## config.mk

```make
export PLATFORM = asap7
export DESIGN_NAME = pe_sequencer
export DESIGN_NICKNAME = d
export VERILOG_FILES = /design/src/rtl/pe_ctrl_pkg.sv /design/src/rtl/pe_sequencer_beat_counter.sv /design/src/rtl/pe_sequencer.sv
export SDC_FILE = /design/constraint.sdc
export NUM_CORES = 1
export LEC_CHECK = 0
export BUFFER_PORTS_ARGS = -buffer_cell BUFx2_ASAP7_75t_R
export CAP_MARGIN = 20
export CORE_MARGIN = 3
export CORE_UTILIZATION = 60
export CORNER = BC
export CTS_CLUSTER_DIAMETER = 50
export DETAILED_ROUTE_END_ITERATION = 10
export PLACE_DENSITY = 0.79
export SYNTH_ARGS = -nofsm -noshare
export SYNTH_HDL_FRONTEND = slang
export SYNTH_SLANG_ARGS = --single-unit
```

## constraint.sdc

```tcl
# times in ps, capacitances in fF
create_clock -name Clock -period 670 [get_ports Clock]
set_clock_uncertainty 20 [all_clocks]
set_input_delay 134 -clock Clock [delete_from_list [all_inputs] [get_ports Clock]]
set_output_delay 134 -clock Clock [all_outputs]
set_load 2 [all_outputs]
```

## src/rtl/pe_ctrl_pkg.sv

```systemverilog
`default_nettype none
// ============================================================================
// Module  : pe_ctrl_pkg
// Purpose : Shared PE control codes, sequencer state encoding and default
//           widths used by pe, pe_sequencer and the array scheduler.
// Revision: 1.0 - initial release
// ============================================================================
package pe_ctrl_pkg;

  // Default geometry
  localparam int DEF_MAC_LATENCY = 4;
  localparam int DEF_LEN_W       = 12;
  localparam int DEF_VEC_W       = 8;
  localparam int CTRL_W          = 3;

  // PE control codes; 6 and 7 are reserved and never driven
  localparam logic [CTRL_W-1:0] CTRL_NOP       = 3'd0;
  localparam logic [CTRL_W-1:0] CTRL_LDW       = 3'd1;
  localparam logic [CTRL_W-1:0] CTRL_MAC_FIRST = 3'd2;
  localparam logic [CTRL_W-1:0] CTRL_MAC_ACC   = 3'd3;
  localparam logic [CTRL_W-1:0] CTRL_ACT       = 3'd4;
  localparam logic [CTRL_W-1:0] CTRL_RD        = 3'd5;

  // Sequencer states
  typedef enum logic [2:0] {
    ST_IDLE  = 3'd0,
    ST_LOADW = 3'd1,
    ST_MAC   = 3'd2,
    ST_DRAIN = 3'd3,
    ST_ACT   = 3'd4,
    ST_OUT   = 3'd5,
    ST_FIN   = 3'd6
  } pe_state_t;

endpackage
`default_nettype wire

```

## src/rtl/pe_sequencer_beat_counter.sv

```systemverilog
`default_nettype none
// ============================================================================
// Module  : beat_counter
// Purpose : Counter with a loadable terminal value. Counts accepted beats,
//           flags the terminal beat and returns to zero after it, so the
//           count never exceeds the loaded terminal value.
// Revision: 1.0 - initial release
// ============================================================================
module beat_counter #(
  parameter int W = 8
) (
  input  logic         clk,
  input  logic         rst,
  input  logic         i_load,
  input  logic [W-1:0] i_last,
  input  logic         i_inc,
  output logic [W-1:0] o_count,
  output logic         o_last
);

  logic [W-1:0] r_count;
  logic [W-1:0] r_last;

  assign o_count = r_count;
  assign o_last  = (r_count == r_last);

  // Load clears the count and captures the terminal value; each beat advances,
  // folding back to zero on the terminal beat.
  always_ff @(posedge clk or posedge rst) begin
    if (rst) begin
      r_count <= '0;
      r_last  <= '0;
    end else if (i_load) begin
      r_count <= '0;
      r_last  <= i_last;
    end else if (i_inc) begin
      r_count <= o_last ? '0 : r_count + W'(1);
    end
  end

endmodule
`default_nettype wire

```

## src/rtl/pe_sequencer.sv

```systemverilog
`default_nettype none
// ============================================================================
// Module  : pe_sequencer
// Purpose : Command-driven controller sequencing one PE through weight load,
//           multiply-accumulate, drain, optional activation and readout,
//           gating the shared data bus with a valid/ready handshake.
// Revision: 1.0 - initial release
// ============================================================================
module pe_sequencer
  import pe_ctrl_pkg::*;
#(
  parameter int MAC_LATENCY = DEF_MAC_LATENCY,
  parameter int LEN_W       = DEF_LEN_W,
  parameter int VEC_W       = DEF_VEC_W
) (
  input  logic              Clock,
  input  logic              Reset,
  input  logic              CmdValid,
  output logic              CmdReady,
  input  logic [LEN_W-1:0]  CmdLen,
  input  logic [VEC_W-1:0]  CmdVecs,
  input  logic              CmdAct,
  input  logic              DataValid,
  output logic              DataReady,
  output logic [CTRL_W-1:0] Ctrl,
  output logic              OutputCtrl,
  output logic              EnableAct,
  output logic              ResultValid,
  input  logic              ResultReady,
  output logic              Busy,
  output logic              Done
);

  localparam logic [3:0] c_drain_last = 4'(MAC_LATENCY - 1);

  pe_state_t        r_state;
  pe_state_t        w_next;
  logic             r_cmd_ready;
  logic             r_done;
  logic             r_act;
  logic [3:0]       r_drain;

  logic             w_accept;
  logic             w_degenerate;
  logic             w_beat;
  logic             w_rd_hs;
  logic [LEN_W-1:0] w_word_count;
  logic             w_word_last;
  logic [VEC_W-1:0] w_unused_vec_count;
  logic             w_vec_last;

  assign w_accept     = CmdValid && r_cmd_ready && (r_state == ST_IDLE);
  assign w_degenerate = (CmdLen == '0) || (CmdVecs == '0);
  assign w_beat       = DataValid && DataReady;
  assign w_rd_hs      = (r_state == ST_OUT) && ResultReady;

  // Word counter: beats within the weight load and within each vector
  beat_counter #(.W(LEN_W)) u_word_cnt (
    .clk     (Clock),
    .rst     (Reset),
    .i_load  (w_accept),
    .i_last  (CmdLen - LEN_W'(1)),
    .i_inc   (w_beat),
    .o_count (w_word_count),
    .o_last  (w_word_last)
  );

  // Vector counter: advanced by each result readout handshake
  beat_counter #(.W(VEC_W)) u_vec_cnt (
    .clk     (Clock),
    .rst     (Reset),
    .i_load  (w_accept),
    .i_last  (CmdVecs - VEC_W'(1)),
    .i_inc   (w_rd_hs),
    .o_count (w_unused_vec_count),
    .o_last  (w_vec_last)
  );

  // State register
  always_ff @(posedge Clock or posedge Reset) begin
    if (Reset) r_state <= ST_IDLE;
    else       r_state <= w_next;
  end

  // Next-state decode
  always_comb begin
    w_next = r_state;
    case (r_state)
      ST_IDLE:  if (w_accept) w_next = w_degenerate ? ST_FIN : ST_LOADW;
      ST_LOADW: if (w_beat && w_word_last) w_next = ST_MAC;
      ST_MAC:   if (w_beat && w_word_last) w_next = ST_DRAIN;
      ST_DRAIN: if (r_drain == c_drain_last) w_next = r_act ? ST_ACT : ST_OUT;
      ST_ACT:   w_next = ST_OUT;
      ST_OUT:   if (ResultReady) w_next = w_vec_last ? ST_FIN : ST_MAC;
      ST_FIN:   w_next = ST_IDLE;
      default:  w_next = ST_IDLE;
    endcase
  end

  // Output decode; codes track the data beat in the same cycle
  always_comb begin
    Ctrl        = CTRL_NOP;
    DataReady   = 1'b0;
    OutputCtrl  = 1'b0;
    EnableAct   = 1'b0;
    ResultValid = 1'b0;
    case (r_state)
      ST_LOADW: begin
        DataReady = 1'b1;
        if (DataValid) Ctrl = CTRL_LDW;
      end
      ST_MAC: begin
        DataReady = 1'b1;
        if (DataValid) Ctrl = (w_word_count == '0) ? CTRL_MAC_FIRST : CTRL_MAC_ACC;
      end
      ST_ACT: begin
        Ctrl      = CTRL_ACT;
        EnableAct = 1'b1;
      end
      ST_OUT: begin
        Ctrl        = CTRL_RD;
        OutputCtrl  = 1'b1;
        ResultValid = 1'b1;
      end
      default: ;
    endcase
  end

  // Drain timer restarts whenever the FSM is outside DRAIN
  always_ff @(posedge Clock or posedge Reset) begin
    if (Reset)                  r_drain <= '0;
    else if (r_state != ST_DRAIN) r_drain <= '0;
    else                        r_drain <= r_drain + 4'd1;
  end

  // Command fields latch, ready flag and completion pulse
  always_ff @(posedge Clock or posedge Reset) begin
    if (Reset) begin
      r_act       <= 1'b0;
      r_cmd_ready <= 1'b0;
      r_done      <= 1'b0;
    end else begin
      if (w_accept) r_act <= CmdAct;
      r_cmd_ready <= (w_next == ST_IDLE);
      r_done      <= (r_state == ST_FIN);
    end
  end

  assign CmdReady = r_cmd_ready;
  assign Done     = r_done;
  assign Busy     = (r_state != ST_IDLE);

endmodule
`default_nettype wire

```

* Word-level counts from Yosys, hierarchy flattened
Index checks and enable logic that the tools add are counted.
W data, S select, Z words.
** Storage, ports and cells
- Input port bits :: 26
- Output and inout bits :: 10
- Logic and storage cells :: 62
- Flip-flop bits (word level) :: 50
** Cells by class
- Multiplexer cells :: 23
- Equality and inequality tests :: 10
- Reductions and logical operators :: 15
- Add/subtract/negate cells :: 5
** Operator list (number)
- $mux W12 :: 3
- $logic_not A12 Y1 :: 2
- $mux W8 :: 3
- $mux W3 :: 7
- $pmux W3 S6 :: 1
- $add A12 B1 Y12 const B :: 1
- $eq A12 B12 Y1 :: 1
- $pmux W3 S4 :: 1
- $sub A12 B1 Y12 const B :: 1
- $eq A3 B3 Y1 const B :: 3
- $add A8 B1 Y8 const B :: 1
- $eq A8 B8 Y1 :: 1
- $logic_not A8 Y1 :: 1
- $sub A8 B1 Y8 const B :: 1
- $eq A3 B2 Y1 const B :: 2
- $logic_not A3 Y1 :: 2
- $mux W1 :: 6
- $logic_and A1 B1 Y1 :: 5
- $add A4 B1 Y4 const B :: 1
- $eq A4 B2 Y1 const B :: 1
- $mux W4 :: 1
- $reduce_bool A2 Y1 :: 2
- $eq A3 B1 Y1 const B :: 1
- $ne A3 B2 Y1 const B :: 1
- other kinds (4) :: 4

* Depth between registers and ports, before layout
Gate-level depths: netlist of run 1.
- Depth after elaboration :: 8
- Mapped depth :: 8
- Mapped depth without buffers :: 5

* Modules after synthesis
A second synthesis of run 1 with hierarchy kept.
** Unflattened totals
- Cell total of the unflattened synthesis :: 333
- Area total of the unflattened synthesis :: 47.356 µm²
** By module, submodules not included
- beat_counter (u_word_cnt) :: instances 1, sequential area each 9.098 µm², cells an instance 131, area an instance 19.785 µm²
- pe_sequencer :: instances 1, sequential area each 3.791 µm², cells an instance 118, area an instance 14.784 µm²
- beat_counter (u_vec_cnt) :: instances 1, sequential area each 6.065 µm², cells an instance 84, area an instance 12.787 µm²

* Least setup slack after synthesis of run 1
OpenSTA, ideal clock, no wires.
- Path type :: input to output
- Start point :: in DataValid
- End point :: out Ctrl[0]
- Data arrival time :: 184.1 ps
- Stages on the path :: 2
- Slack :: 331.9 ps
- Cells stage by stage :: AND4x1 AO21x1
** Between the ends
- Cells in the longest elaborated chain, start to end :: 2
- Elaborated cells between the ends (all ways) :: 3
- Those cells by class :: 3 x mux
** RTL lines
- from (decl) :: RTL line pe_sequencer.sv:23 : input logic DataValid,
- $mux W2 or $mux W1 (tied branches) :: RTL line pe_sequencer.sv:114, pe_sequencer.sv:110
- $pmux W3 S4 * :: RTL line pe_sequencer.sv:107 : case (r_state)
- to (decl) :: RTL line pe_sequencer.sv:25 : output logic [CTRL_W-1:0] Ctrl,
Mark *: on every way between the ends. The rest lies on a longest branch, timed or not.

* Worst setup path in the final report of run 1
- Start point :: reg u_word_cnt.r_count[2], in the netlist u_word_cnt.o_count[2]
- End point :: out Ctrl[0]
** Between the ends
- Cells in the longest elaborated chain, start to end :: 4
** RTL lines
- from (decl) :: RTL line pe_sequencer_beat_counter.sv:21 : logic [W-1:0] r_count;
- from (signal assigned) :: RTL line pe_sequencer_beat_counter.sv:37 : r_count <= o_last ? '0 : r_count + W'(1);
- $logic_not A12 Y1 :: RTL line pe_sequencer.sv:114 : if (DataValid) Ctrl = (w_word_count == '0) ? CTRL_MAC_FIRST : CTRL_MAC_ACC;
- $mux W1 :: RTL line pe_sequencer.sv:114
- $mux W2 :: RTL line pe_sequencer.sv:114
- $pmux W3 S4 :: RTL line pe_sequencer.sv:107
No other way between the ends.

==> results of run 1 <==
[flip-flops by register name, summed over array words and instances (netlist names)]
name and count:
r_act 1, Done 1, u_vec_cnt.o_count 8, CmdReady 1, u_vec_cnt.r_last 8, u_word_cnt.o_count 12, u_word_cnt.r_last 12, r_drain 4
r_state 3
[logic make-up (layout without fill, tap and decap cells)]
| group | Yosys count | after routing | synth area share |
|---|---|---|---|
| compound gates | 70 | 70 | 0.1676 |
| flops | 50 | 50 | 0.4073 |
| simple gates | 121 | 121 | 0.2494 |
| other cells | 1 | 50 | 0.0009398 |
| buf+inv | 40 | 65 | 0.05670 |
| xor+xnor | 34 | 34 | 0.1181 |
[worst max-delay path by stage]
| stage | startpoint | to | slack [ps] | cells past startpoint |
|---|---|---|---|---|
| global route | u_word_cnt.o_count[2] | Ctrl[0] | 278 | 6 |
| detailed placement | CmdValid | u_word_cnt.o_count[3] | 305 | 5 |
| global placement | CmdValid | r_state[2] | 288 | 6 |
| floorplan | DataValid | Ctrl[0] | 332 | 2 |
| finish | u_word_cnt.o_count[2] | Ctrl[0] | 286 | 6 |
| CTS | u_word_cnt.o_count[2] | Ctrl[0] | 286 | 6 |
[critical path, cell delays in order (launching register included)]
cell and delay, ps:
DFFASRHQNx1 64, AND4x1 27, AND5x1 31, AND5x1 31, INVx1 6, AO21x1 14, BUFx2 15
[synth_stat cells]
master / n
AND3x1: 31
XNOR2x1: 2
TIEHIx1: 1
NOR3x2: 1
OR4x1: 9
OA211x2: 5
OA21x2: 20
OR2x2: 8
XOR2x2: 23
AOI211x1: 1
OR3x1: 15
AO21x1: 8
BUFx2: 6
AOI221x1: 1
NAND2x1: 17
OAI21x1: 14
NOR3x1: 4
AOI21x1: 20
OR5x1: 6
BUFx4f: 1
XNOR2x2: 8
BUFx6f: 2
AO22x1: 1
XOR2x1: 1
AND4x1: 4
NOR2x1: 9
AND5x1: 3
AND2x2: 11
OR3x2: 1
BUFx3: 10
AND4x2: 2
INVx1: 21
DFFASRHQNx1: 50
[power breakdown]
part           switching, mW  internal (mW)  leakage (nW)
combinational         0.0848          0.133          21.0
clock                 0.0331         0.0140         0.304
sequential            0.0589          0.161          5.73
[cell type report]
type                            count  area [um^2]
Sequential cell                    50        18.95
Inverter                           21       0.9185
Tap cell                           62        1.808
Timing Repair Buffer               37        2.901
Clock buffer                        7       0.5103
Fill cell                         400        21.04
Multi-Input combinational cell    225        24.90
Tie cell                           50        2.187
[per-layer routing]
metal,vias to the layer above,wire length [um]
M1,1184,-
M2,1720,325
M3,155,348
M4,24,107
M5,0,29
M6,0,0
M7,-,0
==> run_results.csv, run 1 <==
group,metric,value,unit
detailed_routing,drt-total-wl,811,um
global_route,gr-usage-m4,0.02523,
hold_path,hold_path_depth,1,
global_route,grt_usage,0.04589,
final_layout,final_cells,452,
clock_tree,clk_transition_reported_paths,32,ps
place,gp_congestion,0.5466,
power,p_per_area,9295,nW/um^2
place,post-place-ws,304.7,ps
sta,hold_viol,0,
power,ir_drop,0.002266,V
floorplanning,num_io_pins,36,
worst_setup_path,worstReg2RegStart,"r_state[1]",
floorplanning,core_area,73.22,um^2
final_layout,antenna_cells,0,
worst_setup_path,worstPathRequired,516,ps
logic_synthesis,yosys.area.top_type,"DFFASRHQNx1",
detailed_routing,drt_pass1_iterations,2,
hold_path,hold_path_class,"flop to flop",
global_route,overflow,0,
global_route,grt_pass1_vias,2729,
place,dp_cells,445,
place,placed_area,51.67,um^2
logic_synthesis,yosysUniqueCellTypes,33,
floorplanning,die_x,14.81,um
power,p_leak,27.08,nW
floorplanning,dieHeight,14.81,um
clock_tree,clockBufferDepth,2,
final_layout,fin_area,52.18,um^2
detailed_routing,drt_iter0_drc,81,
logic_synthesis,synth_area,46.54,um^2
clock_tree,cts-buffers-inserted,5,
logic_synthesis,ys_seq_area_frac,0.4073,
sta,min_period_over_period,0.5729,
logic_synthesis,synth.area.top_cells,"DFFASRHQNx1, XOR2x2, AND3x1",
worst_setup_path,crit_fanout,6,
clock_tree,clock_sinks,50,
floorplanning,fp-row-count,31,
detailed_routing,ant_nets,0,
sta,rsz0062_at_grt,"no",
run_status,outcome,"finished clean",
worst_setup_path,cp.arrival,230,ps
final_layout,drive_above_1_share,0.3154,
logic_synthesis,synth_area_per_cell,0.1473,um^2
place,dpl.hpwl,637.7,um
clock_tree,clock_latency,42,ps
global_route,m3_usage,0.07677,
global_route,gr-usage-m2,0.1103,
worst_setup_path,crit_path_start_kind,"flop",
sta,hold_slack,20.98,ps
sta,fmax,2.605,GHz
logic_synthesis,yosysTopAreaCellShare,0.4073,
global_route,grt_pass1_wl,1328,um
worst_setup_path,rr_endpoint,"u_word_cnt.o_count[3]",
detailed_routing,drt-vias-per-instance,6.821,
worst_setup_path,critPathKind,"flop to primary output",
sta,fin_crit,383.8,ps
final_layout,mostFrequentLayoutCells,"DFFASRHQNx1, TIEHIx1, BUFx2",
sta,maxSlewViolCount,0,
floorplanning,initial_core_util,0.6356,
clock_tree,cts_root_buffer,"BUFx2",
sta,setup_viol,0,
floorplanning,dieArea,219.2,um^2
worst_setup_path,r2r_setup_slack,373,ps
detailed_routing,vias,3083,
final_layout,fin_util,0.7127,
detailed_routing,drc,0,
clock_tree,post_cts_resized,0,
sta,fin_ws,286.2,ps
logic_synthesis,synthCells,316,
worst_setup_path,r2r_cells,4,
global_route,busiest_layer,"M2",
final_layout,finish.net_count,416,
power,power.total,0.4850,mW
sta,tns,0,ps
final_layout,area_growth,12.12,%
clock_tree,cts_hold_buf,0,
place,port_buffers,35,
job,cap_violations,0,
hold_path,worstHoldStart,"u_vec_cnt.r_last[3]",
clock_tree,cts_tree,"done",
logic_synthesis,synth_warnings,1,
sta,worstMarginPinSlew,138.0,ps
global_route,grt_max_degree,51,
detailed_routing,routedWlPerCell,1.794,um
logic_synthesis,ys_seq_elements,50,
clock_tree,cts_setup_buffers,0,
worst_setup_path,end_kind,"primary output",
clock_tree,htree_levels,2,
sta,slew-limit-headroom,0.5687,
hold_path,min_to,"u_vec_cnt.r_last[3]",
Note: power is estimated with default switching activity, not from simulation.
==> run 2: changes to the inputs <==
- CORE_UTILIZATION: 60 -> 54
- PLACE_DENSITY: 0.79 -> 0.75
- clock period: 670 -> 340 ps (I/O delays scaled with it)
==> run 2 against run 1 <==
Compared with the run above:
- sequential cell count did not move
- register-to-register slack got worse by 310 ps
- power rose by 98%
- critical path depth did not move
- worst setup slack got worse by 260 ps
- critical path type unchanged
- highest routed layer unchanged
==> run_results.csv, run 2 (synthesis results as in run 1) <==
group,metric,value,unit
power,power.total,0.9602,mW
place,port_buffers,35,
final_layout,final_cells,458,
sta,hold_slack,16.52,ps
detailed_routing,drt_iter0_drc,84,
place,dpl.hpwl,665.3,um
power,ir_drop,0.004881,V
worst_setup_path,rr_endpoint,"u_word_cnt.r_last[1]",
final_layout,nFillCells,486,
global_route,grt_pass1_wl,1378,um
detailed_routing,drt_pass1_iterations,4,
clock_tree,cts_root_buffer,"BUFx2",
worst_setup_path,end_kind,"primary output",
clock_tree,cts_tree,"done",
final_layout,area_growth,12.50,%
floorplanning,core_area,82.27,um^2
floorplanning,dieArea,233.6,um^2
floorplanning,fp-row-count,33,
sta,setup_viol,0,
clock_tree,htree_levels,2,
final_layout,fin_util,0.6364,
clock_tree,cts_hold_buf,0,
clock_tree,cts-buffers-inserted,5,
place,dp_cells,450,
global_route,grt_pass1_vias,2827,
sta,maxSlewViolCount,0,
detailed_routing,drc,0,
clock_tree,clk_transition_reported_paths,35,ps
detailed_routing,drt-total-wl,852,um
detailed_routing,drt-vias-per-instance,6.723,
power,p_leak,26.90,nW
detailed_routing,routedWlPerCell,1.860,um
floorplanning,initial_core_util,0.5657,
place,gp_congestion,0.5728,
worst_setup_path,crit_end,"Ctrl[0]",
sta,worstMarginPinSlew,153.8,ps
clock_tree,clock_latency,43,ps
clock_tree,clock_sinks,50,
sta,fin_crit,317.0,ps
global_route,grt_max_degree,29,
final_layout,mostFrequentLayoutCells,"DFFASRHQNx1, TIEHIx1, BUFx2",
hold_path,hold_path_class,"input port to flop",
power,p_per_area,18340,nW/um^2
final_layout,antenna_cells,0,
worst_setup_path,r2r_cells,5,
final_layout,drive_above_1_share,0.3189,
detailed_routing,ant_nets,0,
clock_tree,post_cts_resized,0,
place,post-place-ws,72.75,ps
clock_tree,clockBufferDepth,2,
final_layout,finish.net_count,417,
worst_setup_path,critPathKind,"flop to primary output",
final_layout,fin_area,52.36,um^2
final_layout,multi_input_area,24.90,um^2
run_status,outcome,"finished clean",
sta,slew-limit-headroom,0.5194,
sta,hold_viol,0,
detailed_routing,vias,3079,
worst_setup_path,worstReg2RegStart,"r_state[0]",
worst_setup_path,r2r_setup_slack,66,ps
place,placed_area,51.76,um^2
worst_setup_path,cp-startpoint,"u_word_cnt.o_count[0]",
worst_setup_path,cp.arrival,229,ps
global_route,overflow,0,
clock_tree,cts_setup_buffers,0,
sta,tns,0,ps
final_layout,regArea,18.95,um^2
job,cap_violations,0,
worst_setup_path,crit_fanout,7,
sta,fin_ws,22.96,ps
worst_setup_path,crit_path_start_kind,"flop",
floorplanning,die_x,15.28,um
sta,rsz0062_at_grt,"no",
worst_setup_path,worstPathRequired,252,ps
sta,fmax,3.154,GHz
global_route,grt_usage,0.04441,
floorplanning,num_io_pins,36,
floorplanning,dieHeight,15.28,um
sta,min_period_over_period,0.9325,
==> run 2: cell types whose count changed in the layout (fill, tap and decap cells not counted), sizes merged <==
cell / delta
INV: +2
==> run 2: cell type report <==
type	instances	area share
inverter	21	0.01754
multi-input combinational	225	0.4756
clock inverter	2	0.003063
tie	50	0.04177
tap	66	0.03676
timing repair buffer	38	0.05486
clock buffer	6	0.008354
sequential	50	0.3620
==> run 2: report_power, final <==
part / internal, mW / leakage [nW] / total (mW) / switching [mW]
Combinational: 0.259 / 20.8 / 0.425 / 0.166
Sequential: 0.317 / 5.73 / 0.434 / 0.117
Clock: 0.0277 / 0.375 / 0.101 / 0.0736
==> run 2: worst max-delay path, stage by stage, from the launching register on <==
cell,delay [ps]
DFFASRHQNx1,63
AND4x1,27
AND5x1,30
AND5x1,30
INVx1,7
AO21x1,14
BUFx2,15
==> run 2: how the worst min path moves through the flow <==
stage	from	depth (start not counted)	endpoint	slack, ps
after floorplan	u_vec_cnt.r_last[0]	1	u_vec_cnt.r_last[0]	19
after global placement	u_vec_cnt.r_last[2]	1	u_vec_cnt.r_last[2]	21
after detailed placement	u_vec_cnt.r_last[4]	1	u_vec_cnt.r_last[4]	22
after CTS	CmdAct	2	r_act	15
after global routing	CmdAct	2	r_act	14
final	CmdAct	2	r_act	17
==> run 2: routing by layer <==
| metal | up-vias | GRT usage | routed length [um] |
|---|---|---|---|
| M1 | 1187 | - | - |
| M2 | 1709 | 0.1033 | 338 |
| M3 | 170 | 0.07729 | 381 |
| M4 | 13 | 0.02503 | 108 |
| M5 | 0 | 0.01280 | 24 |
| M6 | 0 | 0 | 0 |
| M7 | - | 0 | 0 |
==> run 3: changes to the inputs <==
- clock period: 340 -> 291 ps (I/O delays scaled with it)
==> run 3 against run 2 <==
Compared with the run above:
- utilization grew 0.99 points
- sequential share of layout area shrank 0.56 points
- critical path depth is the same
- critical path type unchanged
- largest cell class unchanged
==> run_results.csv, run 3 (synthesis results as in run 1) <==
group,metric,value,unit
run_status,outcome,"finished clean",
detailed_routing,vias,3152,
floorplanning,dieHeight,15.28,um
hold_path,hold_path_class,"input port to flop",
floorplanning,fp-row-count,33,
final_layout,antenna_cells,0,
detailed_routing,drt-vias-per-instance,6.764,
worst_setup_path,critPathKind,"flop to primary output",
final_layout,nFillCells,444,
place,dpl.hpwl,680.3,um
global_route,grt_max_degree,51,
worst_setup_path,cp.arrival,209,ps
sta,fin_ws,3.313,ps
floorplanning,core_area,82.27,um^2
final_layout,drive_above_1_share,0.3325,
clock_tree,clock_sinks,50,
power,ir_drop,0.005034,V
sta,hold_viol,0,
place,post-place-ws,34.99,ps
detailed_routing,drt_iter0_drc,38,
detailed_routing,drt-total-wl,857,um
clock_tree,htree_levels,2,
detailed_routing,drc,0,
final_layout,finish.net_count,426,
clock_tree,cts-buffers-inserted,5,
final_layout,mostFrequentLayoutCells,"DFFASRHQNx1, TIEHIx1, BUFx2",
detailed_routing,routedWlPerCell,1.839,um
worst_setup_path,cp_slowest_cell,"DFFASRHQNx1",
sta,rsz0062_at_grt,"yes",
clock_tree,clock_latency,42,ps
sta,tns,0,ps
final_layout,fin_area,53.17,um^2
clock_tree,cts_hold_buf,0,
worst_setup_path,max_stage_delay,49,ps
sta,fin_crit,287.7,ps
global_route,grt_pass1_wl,1375,um
clock_tree,clockBufferDepth,2,
place,placed_area,52.20,um^2
clock_tree,clk_transition_reported_paths,33,ps
worst_setup_path,crit_chain,"AND4x1 -> AND5x1 -> AND5x1 -> INVx1 -> AO21x1 -> BUFx3",
place,port_buffers,35,
floorplanning,dieArea,233.6,um^2
sta,slew-limit-headroom,0.6006,
place,gp_congestion,0.5667,
global_route,grt_pass1_vias,2849,
hold_path,hold_path_depth,2,
floorplanning,initial_core_util,0.5657,
worst_setup_path,crit_fanout,2,
detailed_routing,ant_nets,0,
floorplanning,num_io_pins,36,
final_layout,fin_util,0.6463,
worst_setup_path,worstPathRequired,213,ps
worst_setup_path,crit_path_start_kind,"flop",
sta,fmax,3.476,GHz
sta,setup_viol,0,
power,p_per_area,21590,nW/um^2
clock_tree,cts_root_buffer,"BUFx2",
job,cap_violations,0,
power,p_leak,28.00,nW
final_layout,area_growth,14.26,%
worst_setup_path,r2r_cells,5,
worst_setup_path,end_kind,"primary output",
worst_setup_path,crit_top_cell,"AND5x1",
floorplanning,die_x,15.28,um
global_route,grt_usage,0.04440,
sta,min_period_over_period,0.9886,
global_route,overflow,0,
sta,worstMarginPinSlew,127.8,ps
clock_tree,cts_tree,"done",
sta,maxSlewViolCount,0,
detailed_routing,drt_pass1_iterations,4,
[run 3: cell count changes in the layout (fill, tap and decap cells not counted)]
cell	before	now
BUFx8	0	1
BUFx2	41	39
INVx4	1	0
BUFx3	2	12
[run 3: metal layers]
layer  vias to the layer above  wire (um)  global-route usage
M1                        1205          -                   -
M6                           0          0                   0
M5                           0         28             0.01229
M7                           -          0                   0
M3                         160        377             0.07780
M2                        1771        342              0.1039
M4                          16        107             0.02401
[run 3: area by class of cell]
class                   instances  area [um^2]  share of cell area
flip-flops and latches         50        18.95              0.3565
clock buffers                   6       0.5395             0.01015
inverters                      21       0.9185             0.01727
tie cells                      50        2.187             0.04113
repair buffers                 47        3.674             0.06910
multi-input cells             225        24.90              0.4683
well taps                      66        1.925             0.03619
clock inverters                 1      0.07290            0.001371
[run 3: worst paths after layout]
check	startpoint	end	slack [ps]
max	u_word_cnt.o_count[2]	Ctrl[0]	3
min	CmdAct	r_act	8
max reg2reg	r_state[2]	u_vec_cnt.o_count[2]	42
min reg2reg	u_vec_cnt.r_last[4]	u_vec_cnt.r_last[4]	21
max in group asynchronous	Reset	u_word_cnt.o_count[8]	194
min in group asynchronous	Reset	r_drain[3]	18
[run 3: stage by stage]
step / total power, mW / cells / hold WS, ps
after global routing: 1.192 / 466 / 4.990
final: 1.148 / 466 / 7.979
after floorplan: 0.9666 / 365 / 19.42
after detailed placement: 1.027 / 455 / 21.03
after global placement: 1.019 / 455 / 20.71
after CTS: 1.148 / 464 / 6.821
[run 3: timing repair]
item	in CTS	in global routing
setup endpoints to repair	1	1
setup buffers	2	2
resized for setup	0	1
[run 3: report_power, final]
part / total, mW / switching, mW / internal [mW] / leakage [nW]
Clock: 0.121 / 0.0800 / 0.0411 / 0.419
Combinational: 0.535 / 0.214 / 0.321 / 21.9
Sequential: 0.492 / 0.122 / 0.370 / 5.73
Total: 1.15 / 0.415 / 0.732 / 28.0
[run 3: worst max-delay path: cells and delay by family, from the launching register on]
kind                   cells  cell delay (ps)
AND/OR/NAND/NOR            3               84
AO/OA/AOI/OAI              1               14
flip-flops                 1               49
buffers and inverters      2               20
